==> src/rtl/instr_mem_loader_if.sv <==
// Loader-side bundle: byte-stream input, instruction-memory write port and load status.
// Both DUT sides and drivers share one definition so widths cannot drift apart.
interface instr_mem_loader_if #(
   parameter int CNT_W = 8
);
   logic             start;
   logic [CNT_W-1:0] word_count;
   logic [7:0]       byte_in;
   logic             byte_valid;
   logic             byte_ready;
   logic             mem_we;
   logic [31:0]      mem_addr;
   logic [31:0]      mem_wdata;
   logic             core_hold;
   logic             busy;
   logic             done;
   logic [31:0]      checksum;

   modport slave (
      input  start, word_count, byte_in, byte_valid,
      output byte_ready, mem_we, mem_addr, mem_wdata, core_hold, busy, done, checksum
   );

   modport master (
      output start, word_count, byte_in, byte_valid,
      input  byte_ready, mem_we, mem_addr, mem_wdata, core_hold, busy, done, checksum
   );
endinterface

==> src/rtl/instr_mem_loader.sv <==
// Packs an MSB-first byte stream into 32-bit words and writes them to instruction memory.
// One write strobe the cycle after a word's 4th byte (>=5 cycles/word); byte_ready drops while writing.
module instr_mem_loader #(
   parameter logic [31:0] BASE_ADDR = 32'h0000_0000,
   parameter int          CNT_W     = 8
) (
   input  logic              clk,
   input  logic              rst,
   instr_mem_loader_if.slave bus
);

   typedef enum logic [1:0] {
      IDLE    = 2'd0,
      COLLECT = 2'd1,
      WRITE   = 2'd2,
      DONE    = 2'd3
   } state_t;

   state_t           state;
   state_t           state_nxt;
   logic [CNT_W-1:0] cnt;
   logic [CNT_W-1:0] idx;
   logic [CNT_W-1:0] idx_inc;
   logic [1:0]       byte_cnt;
   logic [31:0]      asm_word;
   logic [31:0]      wr_addr;
   logic [31:0]      addr_q;
   logic [31:0]      wdata_q;
   logic [31:0]      checksum_q;
   logic             start_ok;

   assign idx_inc  = idx + CNT_W'(1);
   assign wr_addr  = BASE_ADDR + (32'(idx) << 2);
   assign start_ok = bus.start && ((state == IDLE) || (state == DONE));

   always_ff @(posedge clk or posedge rst) begin
      if (rst) begin
         state <= IDLE;
      end else begin
         state <= state_nxt;
      end
   end

   always_comb begin
      state_nxt      = state;
      bus.byte_ready = 1'b0;
      bus.mem_we     = 1'b0;
      bus.busy       = 1'b0;
      bus.done       = 1'b0;
      bus.core_hold  = 1'b1;
      case (state)
         IDLE: begin
            if (bus.start) begin
               state_nxt = (bus.word_count == '0) ? DONE : COLLECT;
            end
         end
         COLLECT: begin
            bus.byte_ready = 1'b1;
            bus.busy       = 1'b1;
            if (bus.byte_valid && (byte_cnt == 2'd3)) begin
               state_nxt = WRITE;
            end
         end
         WRITE: begin
            bus.mem_we = 1'b1;
            bus.busy   = 1'b1;
            state_nxt  = (idx_inc == cnt) ? DONE : COLLECT;
         end
         DONE: begin
            bus.done      = 1'b1;
            bus.core_hold = 1'b0;
            if (bus.start) begin
               state_nxt = (bus.word_count == '0) ? DONE : COLLECT;
            end
         end
         default: state_nxt = IDLE;
      endcase
   end

   // The live word drives the write port only during WRITE; the registered copies hold it afterwards.
   always_ff @(posedge clk or posedge rst) begin
      if (rst) begin
         cnt        <= '0;
         idx        <= '0;
         byte_cnt   <= 2'd0;
         asm_word   <= 32'h0;
         addr_q     <= 32'h0;
         wdata_q    <= 32'h0;
         checksum_q <= 32'h0;
      end else begin
         if (start_ok) begin
            cnt        <= bus.word_count;
            idx        <= '0;
            byte_cnt   <= 2'd0;
            asm_word   <= 32'h0;
            checksum_q <= 32'h0;
         end
         if ((state == COLLECT) && bus.byte_valid) begin
            asm_word <= {asm_word[23:0], bus.byte_in};
            byte_cnt <= byte_cnt + 2'd1;
         end
         if (state == WRITE) begin
            idx        <= idx_inc;
            byte_cnt   <= 2'd0;
            checksum_q <= checksum_q ^ asm_word;
            addr_q     <= wr_addr;
            wdata_q    <= asm_word;
         end
      end
   end

   assign bus.mem_addr  = (state == WRITE) ? wr_addr  : addr_q;
   assign bus.mem_wdata = (state == WRITE) ? asm_word : wdata_q;
   assign bus.checksum  = checksum_q;

endmodule

==> src/flat_wrapper.sv <==
// flat-port wrapper written by rule: the top's interface ports become plain ports
module instr_mem_loader_flat 
#(
   parameter logic [31:0] BASE_ADDR = 32'h0000_0000,
   parameter int          CNT_W     = 8
)
  (clk, rst, bus_start, bus_word_count, bus_byte_in, bus_byte_valid, bus_byte_ready, bus_mem_we, bus_mem_addr, bus_mem_wdata, bus_core_hold, bus_busy, bus_done, bus_checksum);
  instr_mem_loader_if #(.CNT_W(CNT_W)) bus_i ();
  input  logic clk;
  input  logic rst;
  input wire logic [$bits(bus_i.start)-1:0] bus_start;
  input wire logic [$bits(bus_i.word_count)-1:0] bus_word_count;
  input wire logic [$bits(bus_i.byte_in)-1:0] bus_byte_in;
  input wire logic [$bits(bus_i.byte_valid)-1:0] bus_byte_valid;
  output wire logic [$bits(bus_i.byte_ready)-1:0] bus_byte_ready;
  output wire logic [$bits(bus_i.mem_we)-1:0] bus_mem_we;
  output wire logic [$bits(bus_i.mem_addr)-1:0] bus_mem_addr;
  output wire logic [$bits(bus_i.mem_wdata)-1:0] bus_mem_wdata;
  output wire logic [$bits(bus_i.core_hold)-1:0] bus_core_hold;
  output wire logic [$bits(bus_i.busy)-1:0] bus_busy;
  output wire logic [$bits(bus_i.done)-1:0] bus_done;
  output wire logic [$bits(bus_i.checksum)-1:0] bus_checksum;
  assign bus_i.start = bus_start;
  assign bus_i.word_count = bus_word_count;
  assign bus_i.byte_in = bus_byte_in;
  assign bus_i.byte_valid = bus_byte_valid;
  assign bus_byte_ready = bus_i.byte_ready;
  assign bus_mem_we = bus_i.mem_we;
  assign bus_mem_addr = bus_i.mem_addr;
  assign bus_mem_wdata = bus_i.mem_wdata;
  assign bus_core_hold = bus_i.core_hold;
  assign bus_busy = bus_i.busy;
  assign bus_done = bus_i.done;
  assign bus_checksum = bus_i.checksum;
  instr_mem_loader #(.BASE_ADDR(BASE_ADDR), .CNT_W(CNT_W)) u_core (.clk(clk), .rst(rst), .bus(bus_i));
endmodule
==> config.mk <==
export PLATFORM = asap7
export DESIGN_NAME = instr_mem_loader_flat
export DESIGN_NICKNAME = d
export VERILOG_FILES = /design/src/rtl/instr_mem_loader_if.sv /design/src/rtl/instr_mem_loader.sv /design/src/flat_wrapper.sv
export SDC_FILE = /design/constraint.sdc
export NUM_CORES = 1
export LEC_CHECK = 0
export ABC_AREA = 1
export BUFFER_PORTS_ARGS = -buffer_cell BUFx2_ASAP7_75t_R
export CAP_MARGIN = 5
export CORE_ASPECT_RATIO = 0.7
export CORE_MARGIN = 1.5
export CORE_UTILIZATION = 25
export CORNER = BC
export CTS_BUF_LIST = BUFx8_ASAP7_75t_R
export CTS_CLUSTER_DIAMETER = 5
export DETAILED_ROUTE_END_ITERATION = 16
export SLEW_MARGIN = 20
export SYNTH_ARGS = -nofsm -noshare
export SYNTH_HDL_FRONTEND = slang
export SYNTH_SLANG_ARGS = --single-unit
==> constraint.sdc <==
# times in ps, capacitances in fF
create_clock -name clk -period 310 [get_ports clk]
set_input_delay 31 -clock clk [delete_from_list [all_inputs] [get_ports clk]]
set_output_delay 31 -clock clk [all_outputs]
set_load 2 [all_outputs]
Yosys cells after proc, flatten, opt, wreduce, memory -nomap -nowiden:

Cells that the tools add are included.

* flip-flop bits (word level): 148
* input bits: 20
* output and inout port bits: 101
* word-level logic and storage cells: 50

* $add $sub $neg: 2
* eq/ne operators: 7
* mux-type cells: 20
* bitwise operators: 1
* reduce and logical (&&, ||, !) cells: 12

Operator list (count)
* $mux W32: 5
* $xor A32 B32 Y32: 1
* $mux W8: 2
* $mux W2: 7
* $add A8 B1 Y8 const B: 1
* $eq A8 B8 Y1: 1
* $logic_not A8 Y1: 1
* $eq A2 B2 Y1 const B: 3
* $pmux W2 S3: 1
* $mux W1: 5
* $ne A2 B1 Y1 const B: 2
* $reduce_bool A2 Y1: 2
* $reduce_or A2 Y1: 2
* $logic_and A1 B1 Y1: 3
* $reduce_bool A3 Y1: 1
* $add A2 B1 Y2 const B: 1
* $eq A2 B1 Y1 const B: 1
* $logic_not A2 Y1: 1
* $reduce_and A2 Y1: 1
* $logic_or A1 B1 Y1: 1

Depth between registers and ports, before layout:

* depth after elaboration: 6
* depth in mapped cells: 12
* gate-level depth less buffers: 11

Least setup slack after synthesis:

Ideal clock, no wire load.

* path kind: reg-to-output
* start: register u_core.state[0]
* end: output port bus_mem_wdata[24]
* data arrival time: 183.9 ps
* data required time: 279.0 ps
* setup slack: 95.1 ps
* stages on the path, launching flop included: 9
* path buffers: 3
* cells stage by stage: DFFASRHQNx1 -> BUFx6f -> INVx3 -> NOR2x2 -> BUFx3 -> INVx1 -> BUFx2 -> NOR2x1 -> AO21x1

* longest elaborated chain between the ends: 2

RTL lines
* start: declaration: line instr_mem_loader.sv:19 `state_t state;`
* start signal: assignment: line instr_mem_loader.sv:40 `state <= state_nxt;`
* $eq A2 B2 Y1: line instr_mem_loader.sv:113 `assign bus.mem_wdata = (state == WRITE) ? asm_word : wdata_q;`
* $mux W32: line instr_mem_loader.sv:113
* end: declaration: line flat_wrapper.sv:18 `output wire logic [$bits(bus_i.mem_wdata)-1:0] bus_mem_wdata;`

No other way between the ends.

Worst setup path in the final report:

* start: register u_core.state[0]
* end: output port bus_mem_addr[3]

* longest elaborated chain between the ends: 2

RTL lines
* $eq A2 B2 Y1: line instr_mem_loader.sv:112 `assign bus.mem_addr = (state == WRITE) ? wr_addr : addr_q;`
* $mux W32: line instr_mem_loader.sv:112
* end: declaration: line flat_wrapper.sv:17 `output wire logic [$bits(bus_i.mem_addr)-1:0] bus_mem_addr;`

No other way between the ends.

==> results.txt <==
----------------------------------------------------
[Status]
  Run status ... finished clean

[Floorplan]
  Number of primary I/O pins ... 121
  Effective utilization at floorplan ... 0.2548
  Row count ... 59
  Die span in y ... 19.23 um
  Die outline area ... 503.3 um^2
  Die outline width ... 26.18 um
  Core Area ... 369.0 um^2

[Job]
  # Max-Cap Violations ... 0

[Global route]
  Via count of the first global-routing pass ... 6,025
  Global-route usage over all layers ... 0.05613
  Global-route wire length before repair ... 3.470 mm
  Total global routing overflow ... 0
  Largest net degree at the start of global routing ... 62

[Clock tree]
  Clock-pin slew of the registers on the worst-case setup and hold paths ... 13 ps
  Clock Tree Root ... BUFx8_ASAP7_75t_R
  Setup Buffers After CTS ... 0
  Number of H-tree levels ... 4
  Worst skew pair latency ... 50 ps
  Number of buffers created by CTS ... 17
  CTS Buffer Depth ... 2
  Number of clock sinks ... 148
  Cts-stage hold buffer count ... 10
  Clock tree from TritonCTS ... done
  Cells resized by post-CTS repair ... 0

[Detailed routing]
  M2 wire length ... 976 um
  Number of design-rule violations left by the first detailed-router iteration ... 155
  Highest signal layer in the routed design ... M5
  DRC violations left ... 0
  Antenna viol nets, final ... 0
  Aggregate routed wire length ... 2.316 mm
  Total length of routed M4 wires ... 203 um
  Post-DR wirelength/cell ... 2.318 um
  M3 layer wire length in the routed design ... 1.041 mm
  Post-DR vias/cell ... 6.718
  TritonRoute pass-1 iters ... 4
  Routed via count ... 6,711

[Synth]
  Sequential share of the synthesized area ... 0.5967
  Number of synthesized register bits ... 148
  Post-synth design cell area ... 94.03 um^2
  Count of cell types in the netlist ... 29
  Count of yosys warnings during synthesis ... 1
  Commonest cells in the synthesized netlist ... 148 x DFFASRHQNx1_ASAP7_75t_R, 119 x INVx1_ASAP7_75t_R, 84 x AO21x1_ASAP7_75t_R
  Yosys top cell by area ... DFFASRHQNx1_ASAP7_75t_R
  Dominant synthesized flop cell ... DFFASRHQNx1_ASAP7_75t_R
  Top-area cell type share of the netlist area ... 0.5967
  Average cell area after synthesis ... 0.1570 um^2
  Share of async-settable or async-resettable flops after synthesis ... 1.000
  Most numerous cell in the Yosys netlist ... DFFASRHQNx1_ASAP7_75t_R
  Synth area leaders ... DFFASRHQNx1_ASAP7_75t_R 60%, AO21x1_ASAP7_75t_R 7.8%, INVx1_ASAP7_75t_R 5.5%
  Post-synthesis cell count ... 599

[STA]
  Final total negative setup slack ... 0 ps
  Post-route clock period utilization ... 0.9257
  Count of final max-slew check failures ... 0
  Worst Tran Pin Value ... 174.3 ps
  Worst rel slew slack ... 0.4553
  Total setup violations reported at the end of the flow ... 0
  Final Hold Viols ... 0
  Min setup slack post-route ... 23.04 ps
  Unrepaired setup endpoints after global routing ... false
  Final min period ... 287.0 ps
  Maximum clock frequency ... 3485 MHz
  Setup skew after layout ... 3.636 ps

[Power]
  Pwr per Cell Area ... 22,990 mW/mm^2
  Worst-case vdd ir drop ... 0.005194 V
  Total power after layout ... 2.653 mW
  Leakage component of the power ... 50.16 nW

[Setup path]
  Critical Path End Type ... output port
  Type of origin of the critical path ... register
  CP required ... 279 ps
  Arrival time of data at the critical path endpoint ... 256 ps
  Worst Path Class, Setup ... reg -> out
  Highest fanout seen on the critical path ... 46

[Cells and area]
  Synthesis-to-layout area growth ... 22.76%
  Layout Nets ... 890
  Ant diodes ... 0
  Fraction of layout instances using a drive strength above 1 ... 0.2486

[Place]
  Last weighted congestion value of the routability-driven placer ... 0.5337
  Post-detailed-placement half-perimeter wirelength ... 1.611 mm
  Count of port buffers added during placement ... 120
  Place WS ... 71.66 ps

[Worst hold path]
  Worst hold-check path type ... in -> reg

----------------------------------------------------
==> where the power goes <==
| group | internal, mW | total [mW] | switching (mW) |
|---|---|---|---|
| logic | 0.436 | 1.10 | 0.661 |
| registers | 0.860 | 0.995 | 0.135 |
| clock network | 0.270 | 0.561 | 0.291 |
| total | 1.57 | 2.65 | 1.09 |
==> critical path, cell delays in order (launching register included) <==
cell and delay [ps]:
DFFASRHQNx1_ASAP7_75t_R 52, INVx3_ASAP7_75t_R 11, NOR2x2_ASAP7_75t_R 13, BUFx3_ASAP7_75t_R 37, NOR2x1_ASAP7_75t_R 18, AO21x1_ASAP7_75t_R 21, BUFx2_ASAP7_75t_R 17
==> path summary, 6_finish.rpt <==
path | to | slack (ps) | startpoint | depth (start not counted)
worst max-delay path | bus_mem_addr[3] | 23 | u_core.state[0] | 6
worst min-delay path | u_core.cnt[3] | 4 | bus_word_count[3] | 3
worst max register to register | u_core.idx[7] | 63 | u_core.state[0] | 5
worst min register to register | u_core.addr_q[2] | 38 | u_core.addr_q[2] | 1
max in group asynchronous | u_core.asm_word[21] | 201 | rst | 3
min in group asynchronous | u_core.addr_q[12] | 5 | rst | 2
==> logic make-up after synthesis <==
logic type	count (synthesis)	synth area share
AO/OA/AOI/OAI	171	0.1884
XOR/XNOR	5	0.008839
buffers and inverters	159	0.09025
flip-flops	148	0.5967
other	1	0.0004652
AND/OR/NAND/NOR	115	0.1154
==> sequential cells by signal, summed over array words and instances, names as in the netlist <==
signal               flops
u_core.addr_q           32
u_core.asm_word         32
u_core.bus.checksum     32
u_core.byte_cnt          2
u_core.cnt               8
u_core.idx               8
u_core.state             2
u_core.wdata_q          32
==> placed cells by master (no fill, tap or decap), types with 2 or more instances in the layout <==
cell / synthesis / final
AND3x1_ASAP7_75t_R: 35 / 35
AO21x1_ASAP7_75t_R: 84 / 84
AO32x1_ASAP7_75t_R: 33 / 33
AOI21x1_ASAP7_75t_R: 5 / 5
BUFx2_ASAP7_75t_R: 28 / 130
BUFx3_ASAP7_75t_R: 3 / 10
BUFx8_ASAP7_75t_R: 0 / 17
DFFASRHQNx1_ASAP7_75t_R: 148 / 148
INVx1_ASAP7_75t_R: 119 / 117
INVx2_ASAP7_75t_R: 3 / 7
INVx3_ASAP7_75t_R: 1 / 6
INVx4_ASAP7_75t_R: 0 / 2
INVx5_ASAP7_75t_R: 0 / 4
NAND2x1_ASAP7_75t_R: 13 / 13
NAND3x1_ASAP7_75t_R: 5 / 5
NOR2x1_ASAP7_75t_R: 52 / 52
NOR2x2_ASAP7_75t_R: 3 / 3
OA211x2_ASAP7_75t_R: 32 / 32
OAI21x1_ASAP7_75t_R: 8 / 8
OAI22x1_ASAP7_75t_R: 8 / 8
TIEHIx1_ASAP7_75t_R: 1 / 148
XOR2x1_ASAP7_75t_R: 2 / 2
XOR2x2_ASAP7_75t_R: 3 / 3
==> through the flow <==
stage / instance area (um^2) / hold slack, ps / util / std cells
after detailed placement: 110.7 / 37.93 / 0.2999 / 959
after CTS: 115.4 / 1.604 / 0.3128 / 999
after floorplan: 100.5 / 33.92 / - / 746
after global placement: 110.7 / 37.54 / 0.2999 / 959
after global routing: 115.4 / 2.731 / 0.3128 / 999
final: 115.4 / 3.887 / 0.3128 / 999
==> layer usage <==
| metal | track usage | vias to the layer above |
|---|---|---|
| M1 | - | 2363 |
| M2 | 0.1331 | 3826 |
| M3 | 0.1034 | 417 |
| M4 | 0.02307 | 105 |
| M5 | 0.01731 | 0 |
| M6 | 0 | 0 |
| M7 | 0 | - |
==> cell type report <==
type | count | area, um^2
repair buffers | 141 | 10.50
clock buffers | 17 | 2.974
clock inverters | 13 | 1.050
fillers | 1716 | 253.6
tie cells | 148 | 6.474
well taps | 118 | 3.441
inverters | 123 | 5.497
multi-input cells | 291 | 29.39
flip-flops and latches | 148 | 56.10
Note: power is estimated with default switching activity, not from simulation.
